[src/rtl/mult4_seq_ctrl.sv]
// ---------------------------------------------------------------------------
// mult4_seq_ctrl
//   Sequential 4x4 unsigned multiplier. It uses one 4-bit add per cycle with
//   the carry kept. A multiply walks IDLE -> CALC (4 cycles) -> DONE -> IDLE,
//   so a held start gives one result every 6 cycles.
//
//   Optional feature: define MULT4_ZERO_SKIP_EN. A start with a zero operand
//   then goes straight IDLE -> DONE with product 8'h00, and busy stays low.
//
// Ports
//   i_clk      rising-edge clock
//   i_rst_n    asynchronous active-low reset
//   i_start    request a multiply; only accepted while o_ready is high
//   i_a, i_b   4-bit unsigned operands, captured on the accepting edge
//   o_ready    high only in IDLE
//   o_busy     high in CALC
//   o_done     one-cycle pulse; o_product is valid during it
//   o_product  8-bit result; holds until the next result is produced
// ---------------------------------------------------------------------------
module mult4_seq_ctrl (
    input  logic       i_clk,
    input  logic       i_rst_n,
    input  logic       i_start,
    input  logic [3:0] i_a,
    input  logic [3:0] i_b,
    output logic       o_ready,
    output logic       o_busy,
    output logic       o_done,
    output logic [7:0] o_product
);

    typedef enum logic [1:0] {
        S_IDLE = 2'd0,
        S_CALC = 2'd1,
        S_DONE = 2'd2
    } state_t;

    state_t     r_state;
    logic [3:0] r_mcand;
    logic [3:0] r_mq;
    // The accumulator is architecturally 5 bits wide. After every
    // right-shift its top bit is 0, so only the low 4 bits are stored.
    logic [3:0] r_acc;
    logic [1:0] r_cnt;
    logic       r_ready;
    logic       r_busy;
    logic       r_done;
    logic [7:0] r_product;

    logic [4:0] w_sum;
    logic       w_zero;

    // One shift-add step. The carry lands in w_sum[4] and is shifted back
    // into the accumulator, so 15*15 cannot overflow.
    assign w_sum = r_mq[0] ? ({1'b0, r_acc} + {1'b0, r_mcand}) : {1'b0, r_acc};

`ifdef MULT4_ZERO_SKIP_EN
    assign w_zero = (i_a == 4'd0) || (i_b == 4'd0);
`else
    assign w_zero = 1'b0;
`endif

    always_ff @(posedge i_clk or negedge i_rst_n) begin
        if (!i_rst_n) begin
            r_state   <= S_IDLE;
            r_mcand   <= 4'd0;
            r_mq      <= 4'd0;
            r_acc     <= 4'd0;
            r_cnt     <= 2'd0;
            r_ready   <= 1'b1;
            r_busy    <= 1'b0;
            r_done    <= 1'b0;
            r_product <= 8'h00;
        end else begin
            case (r_state)
                S_IDLE: begin
                    if (i_start) begin
                        r_mcand <= i_a;
                        r_mq    <= i_b;
                        r_acc   <= 4'd0;
                        r_cnt   <= 2'd0;
                        r_ready <= 1'b0;
                        if (w_zero) begin
                            r_state   <= S_DONE;
                            r_done    <= 1'b1;
                            r_product <= 8'h00;
                        end else begin
                            r_state <= S_CALC;
                            r_busy  <= 1'b1;
                        end
                    end
                end
                S_CALC: begin
                    // {acc,mq} <= {sum,mq} >> 1
                    r_acc <= w_sum[4:1];
                    r_mq  <= {w_sum[0], r_mq[3:1]};
                    r_cnt <= r_cnt + 2'd1;
                    if (r_cnt == 2'd3) begin
                        // Publish the post-shift value directly, so the
                        // result is visible in the first DONE cycle.
                        r_state   <= S_DONE;
                        r_busy    <= 1'b0;
                        r_done    <= 1'b1;
                        r_product <= {w_sum, r_mq[3:1]};
                    end
                end
                S_DONE: begin
                    r_state <= S_IDLE;
                    r_done  <= 1'b0;
                    r_ready <= 1'b1;
                end
                default: begin
                    r_state <= S_IDLE;
                    r_ready <= 1'b1;
                    r_busy  <= 1'b0;
                    r_done  <= 1'b0;
                end
            endcase
        end
    end

    assign o_ready   = r_ready;
    assign o_busy    = r_busy;
    assign o_done    = r_done;
    assign o_product = r_product;

endmodule

[config.mk]
export PLATFORM = asap7
export DESIGN_NAME = mult4_seq_ctrl
export DESIGN_NICKNAME = d
export VERILOG_FILES = /design/src/rtl/mult4_seq_ctrl.sv
export SDC_FILE = /design/constraint.sdc
export NUM_CORES = 1
export LEC_CHECK = 0
export BUFFER_PORTS_ARGS = -buffer_cell BUFx2_ASAP7_75t_R
export CELL_PAD_IN_SITES_DETAIL_PLACEMENT = 0
export CELL_PAD_IN_SITES_GLOBAL_PLACEMENT = 1
export CORE_ASPECT_RATIO = 1.25
export CORE_MARGIN = 1.2
export CORE_UTILIZATION = 45
export CORNER = BC
export CTS_BUF_LIST = BUFx8_ASAP7_75t_R
export DETAILED_ROUTE_END_ITERATION = 8
export GPL_TIMING_DRIVEN = 0
export PLACE_DENSITY_LB_ADDON = 0.3
export SLEW_MARGIN = 5
export SYNTH_ARGS = -nofsm -noshare
export SYNTH_HDL_FRONTEND = slang
export SYNTH_SLANG_ARGS = --single-unit
[constraint.sdc]
# times in ps, capacitances in fF
create_clock -name i_clk -period 460 [get_ports i_clk]
set_clock_uncertainty 10 [all_clocks]
set_input_delay 69 -clock i_clk [delete_from_list [all_inputs] [get_ports i_clk]]
set_output_delay 69 -clock i_clk [all_outputs]
set_load 0.5 [all_outputs]
[asap7_excerpts/config.mk]
# From asap7/config.mk (excerpt)
# The design's config.mk overrides what is set with ?=.
export DONT_USE_CELLS          = *x1p*_ASAP7* *xp*_ASAP7*
export DONT_USE_CELLS          += SDF* ICG*
export MIN_ROUTING_LAYER       ?= M2
export MIN_CLK_ROUTING_LAYER   ?= M4
export MAX_ROUTING_LAYER       ?= M7
[asap7_excerpts/tech.lef]
# From asap7/lef/asap7_tech_1x_201209.lef (excerpt)
LAYER M2
  TYPE ROUTING ;
  DIRECTION HORIZONTAL ;
  WIDTH 0.018 ;
  PITCH 0.045 0.036 ;
END M2
LAYER M3
  TYPE ROUTING ;
  DIRECTION VERTICAL ;
  PITCH 0.036 ;
  WIDTH 0.018 ;
END M3
LAYER M4
  TYPE ROUTING ;
  DIRECTION HORIZONTAL ;
  PITCH 0.048 ;
  WIDTH 0.024 ;
END M4
LAYER M5
  TYPE ROUTING ;
  DIRECTION VERTICAL ;
  PITCH 0.048 ;
  WIDTH 0.024 ;
END M5
LAYER M6
  TYPE ROUTING ;
  DIRECTION HORIZONTAL ;
  PITCH 0.064 ;
  WIDTH 0.032 ;
END M6
LAYER M7
  TYPE ROUTING ;
  DIRECTION VERTICAL ;
  PITCH 0.064 ;
  WIDTH 0.032 ;
  TYPE ROUTING ;
  DIRECTION VERTICAL ;
END M7
# From asap7/lef/asap7sc7p5t_28_R_1x_220121a.lef (excerpt)
SITE asap7sc7p5t
  CLASS CORE ;
  SIZE 0.054 BY 0.270 ;
END asap7sc7p5t
[asap7_excerpts/setRC.tcl]
# From asap7/setRC.tcl (excerpt)
# kohm/um and fF/um, for estimates until the routed wires are extracted.
set_layer_rc -layer M2 -resistance 4.62311E-02 -capacitance 1.84542E-01
set_layer_rc -layer M3 -resistance 3.63251E-02 -capacitance 1.53955E-01
set_layer_rc -layer M4 -resistance 2.03083E-02 -capacitance 1.89434E-01
set_layer_rc -layer M5 -resistance 1.93005E-02 -capacitance 1.71593E-01
set_layer_rc -layer M6 -resistance 1.18619E-02 -capacitance 1.76146E-01
set_layer_rc -layer M7 -resistance 1.25311E-02 -capacitance 1.47030E-01
set_wire_rc -signal -resistance 3.23151E-02 -capacitance 1.73323E-01
set_wire_rc -clock -resistance 5.13971E-02 -capacitance 1.44549E-01
[asap7_excerpts/cells.lib]
/* Excerpt of the cell library that the flow read, with its values unchanged. Cells: for some kinds
   of gate, the type with the most instances after synthesis of run 1. Some cells of the worst setup
   path after synthesis of run 1 are included. Some of that path's arcs have their delay table, in
   full. Of an arc's conditions, only those that set its delay on the path are kept. Further tables
   are examples, with their first few index points only. Units and nominal conditions, the same in
   each file, are given once. Everything else is left out. */
/* asap7/lib/NLDM/asap7sc7p5t_AO_RVT_FF_nldm_211120.lib.gz */
library (asap7sc7p5t_AO_RVT_FF_nldm_211120) {
  delay_model : table_lookup;
  capacitive_load_unit (1,ff);
  leakage_power_unit : "1pW";
  time_unit : "1ps";
  voltage_unit : "1V";
  input_threshold_pct_fall : 50;
  input_threshold_pct_rise : 50;
  nom_temperature : 0;
  nom_voltage : 0.77;
  output_threshold_pct_fall : 50;
  output_threshold_pct_rise : 50;
  slew_lower_threshold_pct_fall : 10;
  slew_lower_threshold_pct_rise : 10;
  slew_upper_threshold_pct_fall : 90;
  slew_upper_threshold_pct_rise : 90;
  operating_conditions (PVT_0P77V_0C) {
    process : 1;
    temperature : 0;
    voltage : 0.77;
  }
  cell (AO21x1_ASAP7_75t_R) {
    area : 0.08748;
    leakage_power () {
      value : 82.0151;
    }
    pin (Y) {
      direction : output;
      function : "(A1 * A2) + (B)";
      max_capacitance : 46.08;
    }
    pin (A1) {
      direction : input;
      capacitance : 0.620008;
    }
    pin (A2) {
      direction : input;
      capacitance : 0.634173;
    }
    pin (B) {
      direction : input;
      capacitance : 0.634463;
    }
  }
}
/* asap7/lib/NLDM/asap7sc7p5t_INVBUF_RVT_FF_nldm_220122.lib.gz */
library (asap7sc7p5t_INVBUF_RVT_FF_nldm_211120) {
  cell (INVx1_ASAP7_75t_R) {
    area : 0.04374;
    leakage_power () {
      value : 32.6162;
    }
    pin (Y) {
      direction : output;
      function : "!A";
      max_capacitance : 46.08;
    }
    pin (A) {
      direction : input;
      capacitance : 0.683716;
    }
  }
}
/* asap7/lib/NLDM/asap7sc7p5t_SIMPLE_RVT_FF_nldm_211120.lib.gz */
library (asap7sc7p5t_SIMPLE_RVT_FF_nldm_250407) {
  lu_table_template (delay_template_7x7) {
    variable_1 : input_net_transition;
    variable_2 : total_output_net_capacitance;
  }
  cell (FAx1_ASAP7_75t_R) {
    area : 0.20412;
    pin (CON) {
      direction : output;
      function : "(!A * !B) + (!A * !CI) + (!B * !CI)";
      max_capacitance : 46.08;
      timing () {
        related_pin : "CI";
        timing_sense : negative_unate;
        timing_type : combinational;
        when : "(!A * B)";
        cell_rise (delay_template_7x7) {
          index_1 ("5, 10, 20, 40, 80, 160, 320");
          index_2 ("0.72, 1.44, 2.88, 5.76, 11.52, 23.04, 46.08");
          values ( \
            "13.4748, 17.357, 24.9282, 39.8634, 69.5852, 128.93, 247.564", \
            "14.9002, 18.8075, 26.4331, 41.4159, 71.1427, 130.533, 249.192", \
            "17.9819, 21.8717, 29.5052, 44.5427, 74.3594, 133.754, 252.422", \
            "23.0376, 27.7676, 35.8551, 50.8996, 80.7694, 140.195, 258.893", \
            "29.8491, 36.0523, 46.5197, 63.7903, 93.7402, 153.196, 271.911", \
            "39.5308, 47.439, 60.9668, 83.2717, 119.301, 179.353, 298.026", \
            "53.6574, 63.7387, 81.1901, 110.409, 157.159, 230.078, 350.627" \
          );
        }
      }
    }
    pin (SN) {
      direction : output;
      function : "(A * B * !CI) + (A * !B * CI) + (!A * B * CI) + (!A * !B * !CI)";
      max_capacitance : 46.08;
    }
    pin (A) {
      direction : input;
      capacitance : 2.04328;
    }
    pin (B) {
      direction : input;
      capacitance : 2.24198;
    }
    pin (CI) {
      direction : input;
      capacitance : 1.65129;
    }
  }
  cell (NOR2x1_ASAP7_75t_R) {
    area : 0.08748;
    cell_leakage_power : 45.8729;
    leakage_power () {
      value : 45.8729;
    }
    pin (Y) {
      direction : output;
      function : "(!A * !B)";
      max_capacitance : 46.08;
      timing () {
        related_pin : "A";
        timing_sense : negative_unate;
        timing_type : combinational;
        cell_fall (delay_template_7x7) {
          index_1 ("5, 10, 20, 40, 80, 160, 320");
          index_2 ("0.72, 1.44, 2.88, 5.76, 11.52, 23.04, 46.08");
          values ( \
            "6.96654, 8.75091, 12.1944, 18.948, 32.341, 59.0431, 112.399", \
            "8.47459, 10.2766, 13.7406, 20.5226, 33.9263, 60.629, 113.963", \
            "10.7685, 13.0528, 16.8839, 23.7075, 37.1277, 63.8568, 117.242", \
            "13.8616, 16.8677, 21.8466, 29.9675, 43.6113, 70.3589, 123.718", \
            "18.0619, 21.9238, 28.4973, 39.1519, 55.9191, 83.3349, 136.721", \
            "23.8376, 28.8276, 37.3514, 51.4132, 73.4674, 107.691, 162.808", \
            "31.9482, 38.4618, 49.5851, 67.7862, 96.8577, 141.957, 211.3" \
          );
        }
      }
    }
    pin (A) {
      direction : input;
      capacitance : 1.08944;
    }
    pin (B) {
      direction : input;
      capacitance : 1.10419;
    }
  }
}
/* asap7/lib/NLDM/asap7sc7p5t_SEQ_RVT_FF_nldm_220123.lib */
library (asap7sc7p5t_SEQ_RVT_FF_nldm_220123) {
  lu_table_template (delay_template_7x7) {
    variable_1 : input_net_transition;
    variable_2 : total_output_net_capacitance;
  }
  power_lut_template (passive_power_template_7x1) {
    variable_1 : input_transition_time;
  }
  cell (DFFASRHQNx1_ASAP7_75t_R) {
    area : 0.37908;
    leakage_power () {
      value : 190.671;
    }
    pin (QN) {
      direction : output;
      function : "IQN";
      max_capacitance : 46.08;
      timing () {
        related_pin : "CLK";
        timing_sense : non_unate;
        timing_type : rising_edge;
        cell_rise (delay_template_7x7) {
          index_1 ("5, 10, 20, 40, 80, 160, 320");
          index_2 ("0.72, 1.44, 2.88, 5.76, 11.52, 23.04, 46.08");
          values ( \
            "36.9439, 40.4758, 46.3054, 55.9834, 72.4464, 103.23, 163.707", \
            "38.459, 42.001, 47.8334, 57.5094, 74.0094, 104.727, 165.441", \
            "41.1668, 44.7092, 50.5411, 60.2201, 76.7139, 107.432, 168.159", \
            "45.1073, 48.6359, 54.4694, 64.1477, 80.6348, 111.372, 172.001", \
            "50.24, 53.786, 59.6159, 69.2883, 85.7843, 116.456, 177.253", \
            "56.9003, 60.432, 66.263, 75.9417, 92.3965, 123.158, 183.723", \
            "64.9872, 68.507, 74.3301, 83.9773, 100.474, 131.281, 191.669" \
          );
        }
      }
    }
    pin (CLK) {
      direction : input;
      capacitance : 0.503152;
      internal_power () {
        when : "(!D * !RESETN * !SETN * !QN)";
        rise_power (passive_power_template_7x1) {
          index_1 ("5, 10, 20");
          values ( \
            "0.3345, 0.32966, 0.324972" \
          );
        }
      }
    }
    pin (D) {
      direction : input;
      capacitance : 0.623429;
    }
    pin (RESETN) {
      direction : input;
      capacitance : 0.802909;
    }
    pin (SETN) {
      direction : input;
      capacitance : 1.16446;
    }
    ff (IQN,IQNN) {
      clear : "!SETN";
      clocked_on : "CLK";
      next_state : "!D";
      preset : "!RESETN";
    }
  }
}
# Use of the excerpt's cells after synthesis of run 1
[synth_cell_usage]
columns = ["cell", "count", "total_area_um2"]
rows = [
  ["DFFASRHQNx1", 27, 10.235],
  ["INVx1", 23, 1.006],
  ["AO21x1", 15, 1.312],
  ["NOR2x1", 9, 0.787],
  ["FAx1", 1, 0.204],
  ["types not in the excerpt (26)", 65, 6.969],
  ["all cells", 140, 20.514],
]

# Worst setup path after synthesis of run 1, arc by arc
# Ideal clock, no wire load.
[synth_launch]
kind = "reg-to-reg"
launch_clock_arrival_ps = 0.0
[synth_path_arcs]
columns = ["cell", "arc", "edge_in_out", "input_slew_ps", "fanout", "load_fF", "cell_delay_ps"]
rows = [
  ["DFFASRHQNx1", "CLK->QN", "rise->rise", 0.0, 4, 3.81, 47.9],
  ["NOR2x1", "A->Y", "rise->fall", 32.7, 1, 1.65, 16.2],
  ["FAx1", "CI->CON", "fall->rise", 18.1, 2, 2.16, 25.1],
  ["XOR2x2", "B->Y", "rise->rise", 40.7, 1, 0.58, 31.3],
  ["AND2x2", "B->Y", "rise->rise", 7.0, 1, 1.01, 14.4],
  ["XNOR2x2", "B->Y", "rise->fall", 7.4, 2, 2.19, 26.5],
  ["OAI22x1", "B1->Y", "fall->rise", 10.5, 1, 0.62, 10.1],
]
[synth_path_end]
arrival_time_ps = 171.5
required_time_ps = 434.5
setup_slack_ps = 263.0

==> impl_metrics.ini, run 1 <==
[run_status]
status = completed

[synthesis]
synth_area_um2 = 20.5
synth_area_per_cell_um2 = 0.147
postSynthCellCount = 140
ys_seq_area_frac = 0.499
synth_ff_type = DFFASRHQNx1
synth-xor-area-share = 0.0235
synthArstFlopShare = 1.00
synth-seq-cells = 27
synth_comb_area_leader = compound AO/OA/AOI/OAI gates
yosys.area_share.simple = 0.168
yosys.area.top_type_share = 0.499
synthMostInstantiatedCell = DFFASRHQNx1
yosys_warnings = 1
netlist_top_cells_area = DFFASRHQNx1 50%, AO21x1 6.4%, INVx1 4.9%
synth_compound_area_frac = 0.217
yosysTopAreaCell = DFFASRHQNx1
synthAdderAreaFrac = 0.0227
synth_common_cells = 27 x DFFASRHQNx1, 23 x INVx1, 15 x AO21x1
ys_types = 31

[timing]
grt_setup_unrepaired = no
period_share = 0.445
timing.final.max_slew_violations = 0
fin_setup_tns_ps = 0
setup_ws_ps = 256
finalSetupViolations = 0
timing_hold_violations_final = 0
worst_pin_slew_ps = 90.1
min_period_ps = 204
relSlewSlack = 0.718
max_freq_ghz = 4.89

[placed_design]
routabilityCongestion = 0.486
dp_cells = 241
dp_slack_ps = 256
place_area_um2 = 24.8
dpl.hpwl_um = 292
io_buffer_count = 21

[route]
vias = 1378
vias_per_cell = 5.62
firstDrtPassIters = 2
routed_wl_um = 367
wire_per_inst_um = 1.50
drtAntennaViolNets = 0
drc = 0
first_iter_violations = 39

[clock_tree]
post_cts.repair.setup_buffers = 0
clockRootBuffer = BUFx8
cts.sinks = 27
clk_pin_slew_ps = 13
cts_made_buffers = 3
clockBufferDepth = 2
htree_num_levels = 1
hold_buffers = 0
cts_tree = done
cts_resized = 0
clock_latency_ps = 35

[cells_and_area]
final_area_um2 = 25.3
stdcell_count = 245
nets = 204
syn_to_final_growth_pct = 23.5
drive_above_1_share = 0.293
num_antenna_cells = 0

[worst_setup_path]
cp_cell_sequence = INVx1 -> FAx1 -> XOR2x2 -> AND2x2 -> XNOR2x2 -> OAI22x1
cp.arrival_ps = 216
critPathMaxFanout = 5
required_ps = 472
cp-end-kind = flip-flop
crit_slowest_cell = DFFASRHQNx1
critPathBufInv = 1
path_class = flip-flop to flip-flop
cpPeakStageDelay_ps = 53
start_kind = flip-flop
cp_top_family = XOR/XNOR gates

[global_routing]
grt_pass1_vias = 1340
grt_max_degree = 28
grt_overflow = 0
grt_pass1_wl_um = 606
grtUsageTotal = 0.0571

[floorplanning]
die_h_um = 9.95
row_count = 27
io_pins = 22
die-area_um2 = 83.9
die_x_um = 8.44
start_util = 0.469
core_area_um2 = 43.7

[power_and_ir_drop]
power_leakage_nw = 11.3
vdd.ir_drop.worst_uv = 3080
total_power_w = 0.000483
p_per_area_nw_per_um2 = 19100

[min_path]
hold_class = flip-flop to flip-flop

[job]
cap_violations = 0
[registers in the layout, indices dropped and copies added (netlist names)]
register,cells
r_acc,4
o_ready,1
r_mcand,4
o_busy,1
o_product,8
o_done,1
r_cnt,2
r_mq,4
r_state,2
[stage by stage]
step / util / hold slack [ps]
global route: 0.580 / 29.4
detailed placement: 0.567 / 28.4
global placement: 0.567 / 27.9
floorplan: - / 26.9
CTS: 0.580 / 28.7
finish: 0.580 / 28.3
[kinds of logic (layout without fill, tap and decap cells)]
logic type / after synthesis / count (layout)
AO/OA/AOI/OAI: 40 / 40
buffers and inverters: 28 / 53
AND/OR/NAND/NOR: 38 / 38
XOR/XNOR: 3 / 3
adder cells (fa/ha/maj): 3 / 3
other: 1 / 27
flip-flops: 27 / 27
[path summary, 6_finish.rpt]
kind / slack [ps] / cells past startpoint / from / end
setup / recovery: 256 / 6 / r_acc[1] / r_acc[1]
hold / removal: 28 / 1 / o_product[7] / o_product[7]
setup reg to reg: 256 / 6 / r_acc[1] / r_acc[1]
hold reg to reg: 28 / 1 / o_product[7] / o_product[7]
max in group asynchronous: 365 / 1 / i_rst_n / o_ready
min in group asynchronous: 37 / 1 / i_rst_n / o_product[2]
[metal layers]
layer	wire length (um)	track usage	vias to the layer above
M1	-	-	538
M2	138	0.122	765
M3	194	0.124	59
M4	21	0.0152	16
M5	12	0.0147	0
M6	0	0	0
M7	0	0	-
[layout by cell type, fill, tap and decap left out, drive strengths merged]
cell type and instances:
BUF 28, DFFASRHQN 27, TIEHI 27, INV 25
AO21 15, NOR2 9, AND2 8, AND3 6
OR3 5, NAND2 5, OA21 5, OA211 5
OAI21 4, AOI21 3, OAI22 3, OR2 2
XNOR2 2, MAJ 2, OA222 1, NOR3 1
OR5 1, AO221 1, XOR2 1, AOI22 1
AO22 1, AND4 1, AOI211 1, FA 1
[layout make-up]
type                       instances  area (um^2)
clock buffer                       3        0.525
sequential                        27         10.2
timing repair buffer              21         1.53
fill                             254         18.4
tap                               54         1.57
multi-input combinational         84         8.84
tie                               27         1.18
inverter                          24         1.06
clock inverter                     1       0.0437
buffer                             4        0.335
[worst register-to-register path: stages, from the launching register on]
cell,delay [ps]
DFFASRHQNx1,53
INVx1,17
FAx1,29
XOR2x2,32
AND2x2,15
XNOR2x2,27
OAI22x1,11
[power by group]
group	switching, W	total [W]	internal (W)
clock network	0.0000267	0.0000569	0.0000303
logic	0.000115	0.000242	0.000127
registers	0.0000398	0.000184	0.000144
total	0.000182	0.000483	0.000302
Note: power is estimated with default switching activity, not from simulation.
==> inputs of run 2 (changes only) <==
ABC_AREA = 1   (was not set)
CORE_UTILIZATION = 43   (was 45)
clock period = 185 ps   (was 460 ps; I/O delays follow)
==> run 2 against run 1 <==
Net effect:
- via count shrank 3.9%
- synthesized cell count is the same
- worst hold slack lost 23 ps
- global-route usage shrank 0.46 points
- sequential share of layout area shrank 0.87 points
- fmax grew 14%
- synthesized area shrank 0.28%
- register-to-register slack lost 250 ps
- routed wire length shrank 6.0%
- worst setup slack lost 250 ps
- combinational power grew to 2.7 times the previous value
- sequential power grew 130%
- critical endpoint is now o_product[7]
- largest cell class unchanged
- highest routed layer unchanged
==> impl_metrics.ini, run 2 <==
[timing]
max_freq_ghz = 5.60
period_share = 0.965
fin_setup_tns_ps = 0
timing_hold_violations_final = 0
timing.final.max_slew_violations = 0
holdWs_ps = 5.46
min_period_ps = 179
finalSetupViolations = 0
relSlewSlack = 0.708
grt_setup_unrepaired = no
worst_pin_slew_ps = 93.5

[cells_and_area]
drive_above_1_share = 0.278
nets = 211
syn_to_final_growth_pct = 26.5
layout_common_cells = 27 x INVx1, 27 x BUFx2, 27 x DFFASRHQNx1, 27 x TIEHIx1, 22 x AO21x1
nFillCells = 268
largest_register_ffs = 8
num_antenna_cells = 0

[synthesis]
synthArstFlopShare = 1.00
synth_area_um2 = 20.5
yosys.area.top_type_share = 0.500
yosysTopAreaCell = DFFASRHQNx1
netlist_top_cells_area = DFFASRHQNx1 50%, AO21x1 9.4%, INVx1 5.8%
synth-seq-cells = 27
ys_types = 27
synth_area_per_cell_um2 = 0.146
ys_seq_area_frac = 0.500
yosys_warnings = 1
postSynthCellCount = 140
synth_ff_type = DFFASRHQNx1
synth_common_cells = 27 x DFFASRHQNx1, 27 x INVx1, 22 x AO21x1

[power_and_ir_drop]
pwr-share-comb = 0.530
p_per_area_nw_per_um2 = 47200
p_sw_frac = 0.388
switchingPower_w = 0.000474
seq_power_share = 0.350
power_leakage_nw = 11.7
power_frac_clock = 0.120
internal_power_w = 0.000747
vdd.ir_drop.worst_uv = 7070

[min_path]
hold_class = input pin to flip-flop

[global_routing]
grt_overflow = 0
grt_max_degree = 28
grt_pass1_vias = 1359
grtUsageTotal = 0.0525
grt_pass1_wl_um = 584

[route]
vias = 1324
vias_per_cell = 5.21
drc = 0
first_iter_violations = 25
drtAntennaViolNets = 0
firstDrtPassIters = 2
routed_wl_um = 345
wire_per_inst_um = 1.36

[worst_setup_path]
crit_slowest_cell = DFFASRHQNx1
critPathMaxFanout = 3
cp_top_family = flip-flops
required_ps = 207
path_class = flip-flop to flip-flop
cp-end-kind = flip-flop
start_kind = flip-flop
critPathBufInv = 1
crit_top_cell = NOR2x2
cp_cell_sequence = NOR2x2 -> FAx1 -> INVx1 -> NAND2x1 -> AO21x1 -> NOR2x2 -> AO21x2
cpPeakStageDelay_ps = 52
cp.arrival_ps = 200

[clock_tree]
clockRootBuffer = BUFx8
cts_made_buffers = 3
cts_tree = done
htree_num_levels = 1
cts.sinks = 27
clock_latency_ps = 36
clockBufferDepth = 2
clk_pin_slew_ps = 14

[floorplanning]
core_area_um2 = 46.1
die_x_um = 8.57
row_count = 28
start_util = 0.443
die-area_um2 = 86.6
io_pins = 22
die_h_um = 10.1

[run_status]
status = completed

[placed_design]
routabilityCongestion = 0.471
dpl.hpwl_um = 256
io_buffer_count = 21

[job]
cap_violations = 0
[run 2: cell count changes in the layout (fill, tap and decap cells not counted), moves of 4 or more]
cell and change:
AND2x2 -8, AO21x1 +7, OA211x2 -5, OR3x1 -5, BUFx2 +4, NOR2x1 +4
[run 2: path summary, 6_finish.rpt]
path	from	to	slack, ps	cells after the start
worst max register to register	r_mcand[0]	o_product[7]	6	7
worst min-delay path	i_a[0]	r_mcand[0]	5	3
min in group asynchronous	i_rst_n	o_product[0]	6	2
max in group asynchronous	i_rst_n	o_ready	114	2
worst min register to register	o_ready	o_ready	37	2
worst max-delay path	r_mcand[0]	o_product[7]	6	7
[run 2: layout make-up]
cell class                      count  area, um^2  share of cell area
Sequential cell                    27        10.2               0.395
Multi-Input combinational cell     78        8.11               0.313
Timing Repair Buffer               28        2.07              0.0800
Tap cell                           56        1.63              0.0631
Inverter                           29        1.41              0.0546
Tie cell                           27        1.18              0.0456
Buffer                              5       0.656              0.0254
Clock buffer                        3       0.525              0.0203
Clock inverter                      1      0.0583             0.00225
[run 2: cell families after synthesis]
group,count (synthesis),share of synthesized area
buf+inv,34,0.101
other cells,1,0.00214
xor+xnor,4,0.0314
fa+ha+maj,1,0.00998
flops,27,0.500
compound gates,43,0.215
simple gates,30,0.140
[run 2: worst min-delay path, cell delays in order]
cell,delay (ps)
BUFx2,10
BUFx2,12
AO21x1,14
[run 2: through the flow]
step	util	cell area, um^2	worst slack [ps]	cells	total power (W)
global placement	0.537	24.8	2.28	243	0.00107
finish	0.561	25.9	6.39	254	0.00122
CTS	0.559	25.8	3.76	253	0.00122
global route	0.561	25.9	2.29	254	0.00127
floorplan	-	21.6	9.83	166	0.000966
detailed placement	0.537	24.8	0.529	243	0.00107
[run 2: power groups by stage]
stage          clock network, W  logic (W)  registers [W]
6_report               0.000147   0.000647       0.000427
5_1_grt                0.000155   0.000682       0.000434
4_1_cts                0.000148   0.000646       0.000429
3_5_place_dp                  0   0.000634       0.000437
3_3_place_gp                  0   0.000631       0.000435
2_1_floorplan                 0   0.000538       0.000428
[run 2: what timing repair did]
item | 4_1_cts | 5_1_grt
resized for setup | 0 | 0
endpoints found under the hold margin | 30 | 0
setup buffers | 1 | 1
hold buffers | 5 | 0
endpoints found under the setup margin | 1 | 1
[run 2: metal layers]
metal  vias to the layer above  global-route usage  routed length (um)
M7                           -                   0                   0
M6                           0                   0                   0
M5                           0              0.0220                  12
M4                          15              0.0125                  15
M3                          44               0.110                 175
M2                         737               0.110                 141
M1                         528                   -                   -
==> inputs of run 3 (changes only) <==
ABC_AREA = not set   (was 1)
==> run 3 against run 2 <==
Net effect:
- via count increased by 11%
- clock-buffer cell count stayed put
- final cell count up 3.9%
- fmax down 10%
- total power is 3.7% higher
- sequential power rose by 3%
- register-to-register slack lost 20 ps
- routed wire length up 8.4%
- sequential cell count unchanged
- the flow now finishes with violations (negative setup slack)
- cell area rose by 3.7%
- worst setup slack worse by 20 ps
==> impl_metrics.ini, run 3 (synthesis results as in run 1) <==
[power_and_ir_drop]
vdd.ir_drop.worst_uv = 8840
power_leakage_nw = 12.7
p_per_area_nw_per_um2 = 47200
total_power_w = 0.00127

[floorplanning]
die_h_um = 10.1
core_area_um2 = 46.1
die_x_um = 8.58
die-area_um2 = 86.8
start_util = 0.445
row_count = 28
io_pins = 22

[cells_and_area]
layout_common_cells = 28 x BUFx2, 27 x DFFASRHQNx1, 27 x TIEHIx1
syn_to_final_growth_pct = 30.8
nFillCells = 249
mostFrequentLayoutCell = BUFx2
drive_above_1_share = 0.361
num_antenna_cells = 0
nets = 221
largest_register_ffs = 8
multi_input_area_um2 = 8.85
fin_util = 0.582
seq_area_um2 = 10.2

[worst_setup_path]
required_ps = 197
cp_cell_sequence = INVx1 -> FAx1 -> XOR2x2 -> AND2x2 -> XNOR2x2 -> OAI22x1
critPathMaxFanout = 5
path_class = flip-flop to flip-flop
timing.rr.start = r_acc[1]
crit_slowest_cell = DFFASRHQNx1
critPathBufInv = 1
rrSetupSlack_ps = -14
r2r_end = r_acc[1]
cp-end-kind = flip-flop
cp.arrival_ps = 211
cp_top_family = XOR/XNOR gates
start_kind = flip-flop
reg2reg_depth = 6
cpPeakStageDelay_ps = 52

[timing]
worst_pin_slew_ps = 90.6
relSlewSlack = 0.717
min_period_ps = 199
setup_ws_ps = -13.7
timing.final.max_slew_violations = 0
max_freq_ghz = 5.03
timing_hold_violations_final = 0
finalSetupViolations = 6
period_share = 1.07
holdWs_ps = 4.30
grt_setup_unrepaired = yes

[route]
drtAntennaViolNets = 0
drc = 0
routed-wl-m4_um = 15
routed_wl_um = 374
wl_m3_um = 203
drt-m2-wl_um = 143
first_iter_violations = 77
vias_per_cell = 5.55
vias = 1466
wire_per_inst_um = 1.42
firstDrtPassIters = 3

[placed_design]
routabilityCongestion = 0.487
dp_slack_ps = -20.1
dpl.hpwl_um = 283
io_buffer_count = 21

[clock_tree]
clockBufferDepth = 2
clock_latency_ps = 35
cts_made_buffers = 3
cts_tree = done
cts.sinks = 27
clk_pin_slew_ps = 15
clockRootBuffer = BUFx8
htree_num_levels = 1

[job]
cap_violations = 0

[run_status]
status = finished with violations
violations = negative setup slack

[global_routing]
grt_pass1_wl_um = 623
grt_max_degree = 28
grtUsageTotal = 0.0553
grt_overflow = 0
grt_pass1_vias = 1396

[min_path]
hold_class = input pin to asynchronous set/reset pin
-- run 3: worst register-to-register path: stages (launching register included) --
cell         delay (ps)
DFFASRHQNx1          52
INVx1                14
FAx1                 26
XOR2x2               31
AND2x2               15
XNOR2x2              27
OAI22x1              11
-- run 3: what timing repair did --
action / 4_1_cts / 5_1_grt
pin swaps: 6 / 1
setup buffers: 10 / 1
endpoints found under the setup margin: 10 / 9
endpoints found under the hold margin: 31 / 0
gates resized for setup: 1 / 1
hold buffers: 6 / 0
-- run 3: worst max-delay path by stage --
stage	start	to	slack, ps	cells past startpoint
after floorplan	r_acc[0]	r_acc[1]	-11	6
after global placement	r_acc[0]	r_acc[1]	-17	6
after detailed placement	r_acc[0]	r_acc[1]	-20	6
after CTS	r_acc[1]	r_acc[1]	-17	6
after global routing	r_acc[1]	r_acc[1]	-19	6
final	r_acc[1]	r_acc[1]	-14	6
-- run 3: where the power goes --
part           total, W  internal (W)  switching [W]
Sequential     0.000441      0.000359      0.0000821
Clock          0.000145     0.0000757      0.0000693
Combinational  0.000680      0.000366       0.000314
Total           0.00127      0.000801       0.000466
-- run 3: area by class of cell --
class | count | area share
tie cells | 27 | 0.0440
clock inverters | 1 | 0.00217
flip-flops and latches | 27 | 0.382
repair buffers | 38 | 0.109
clock buffers | 3 | 0.0196
multi-input cells | 84 | 0.330
plain buffers | 4 | 0.0130
inverters | 24 | 0.0397
well taps | 56 | 0.0609
-- run 3: per-stage QoR --
stage	std cells	instance area (um^2)	setup TNS (ps)
after floorplan	166	21.7	-24.2
after global placement	243	24.8	-90.0
after detailed placement	243	24.8	-109
after CTS	263	26.7	-61.3
after global routing	264	26.8	-74.3
final	264	26.8	-45.0
-- run 3: layer usage --
layer  track usage  share of wire  up-vias
M5          0.0185          0.032        0
M4          0.0125          0.040       17
M6               0              0        0
M1               -              -      572
M2           0.113           0.38      829
M7               0              0        -
M3           0.123           0.54       48
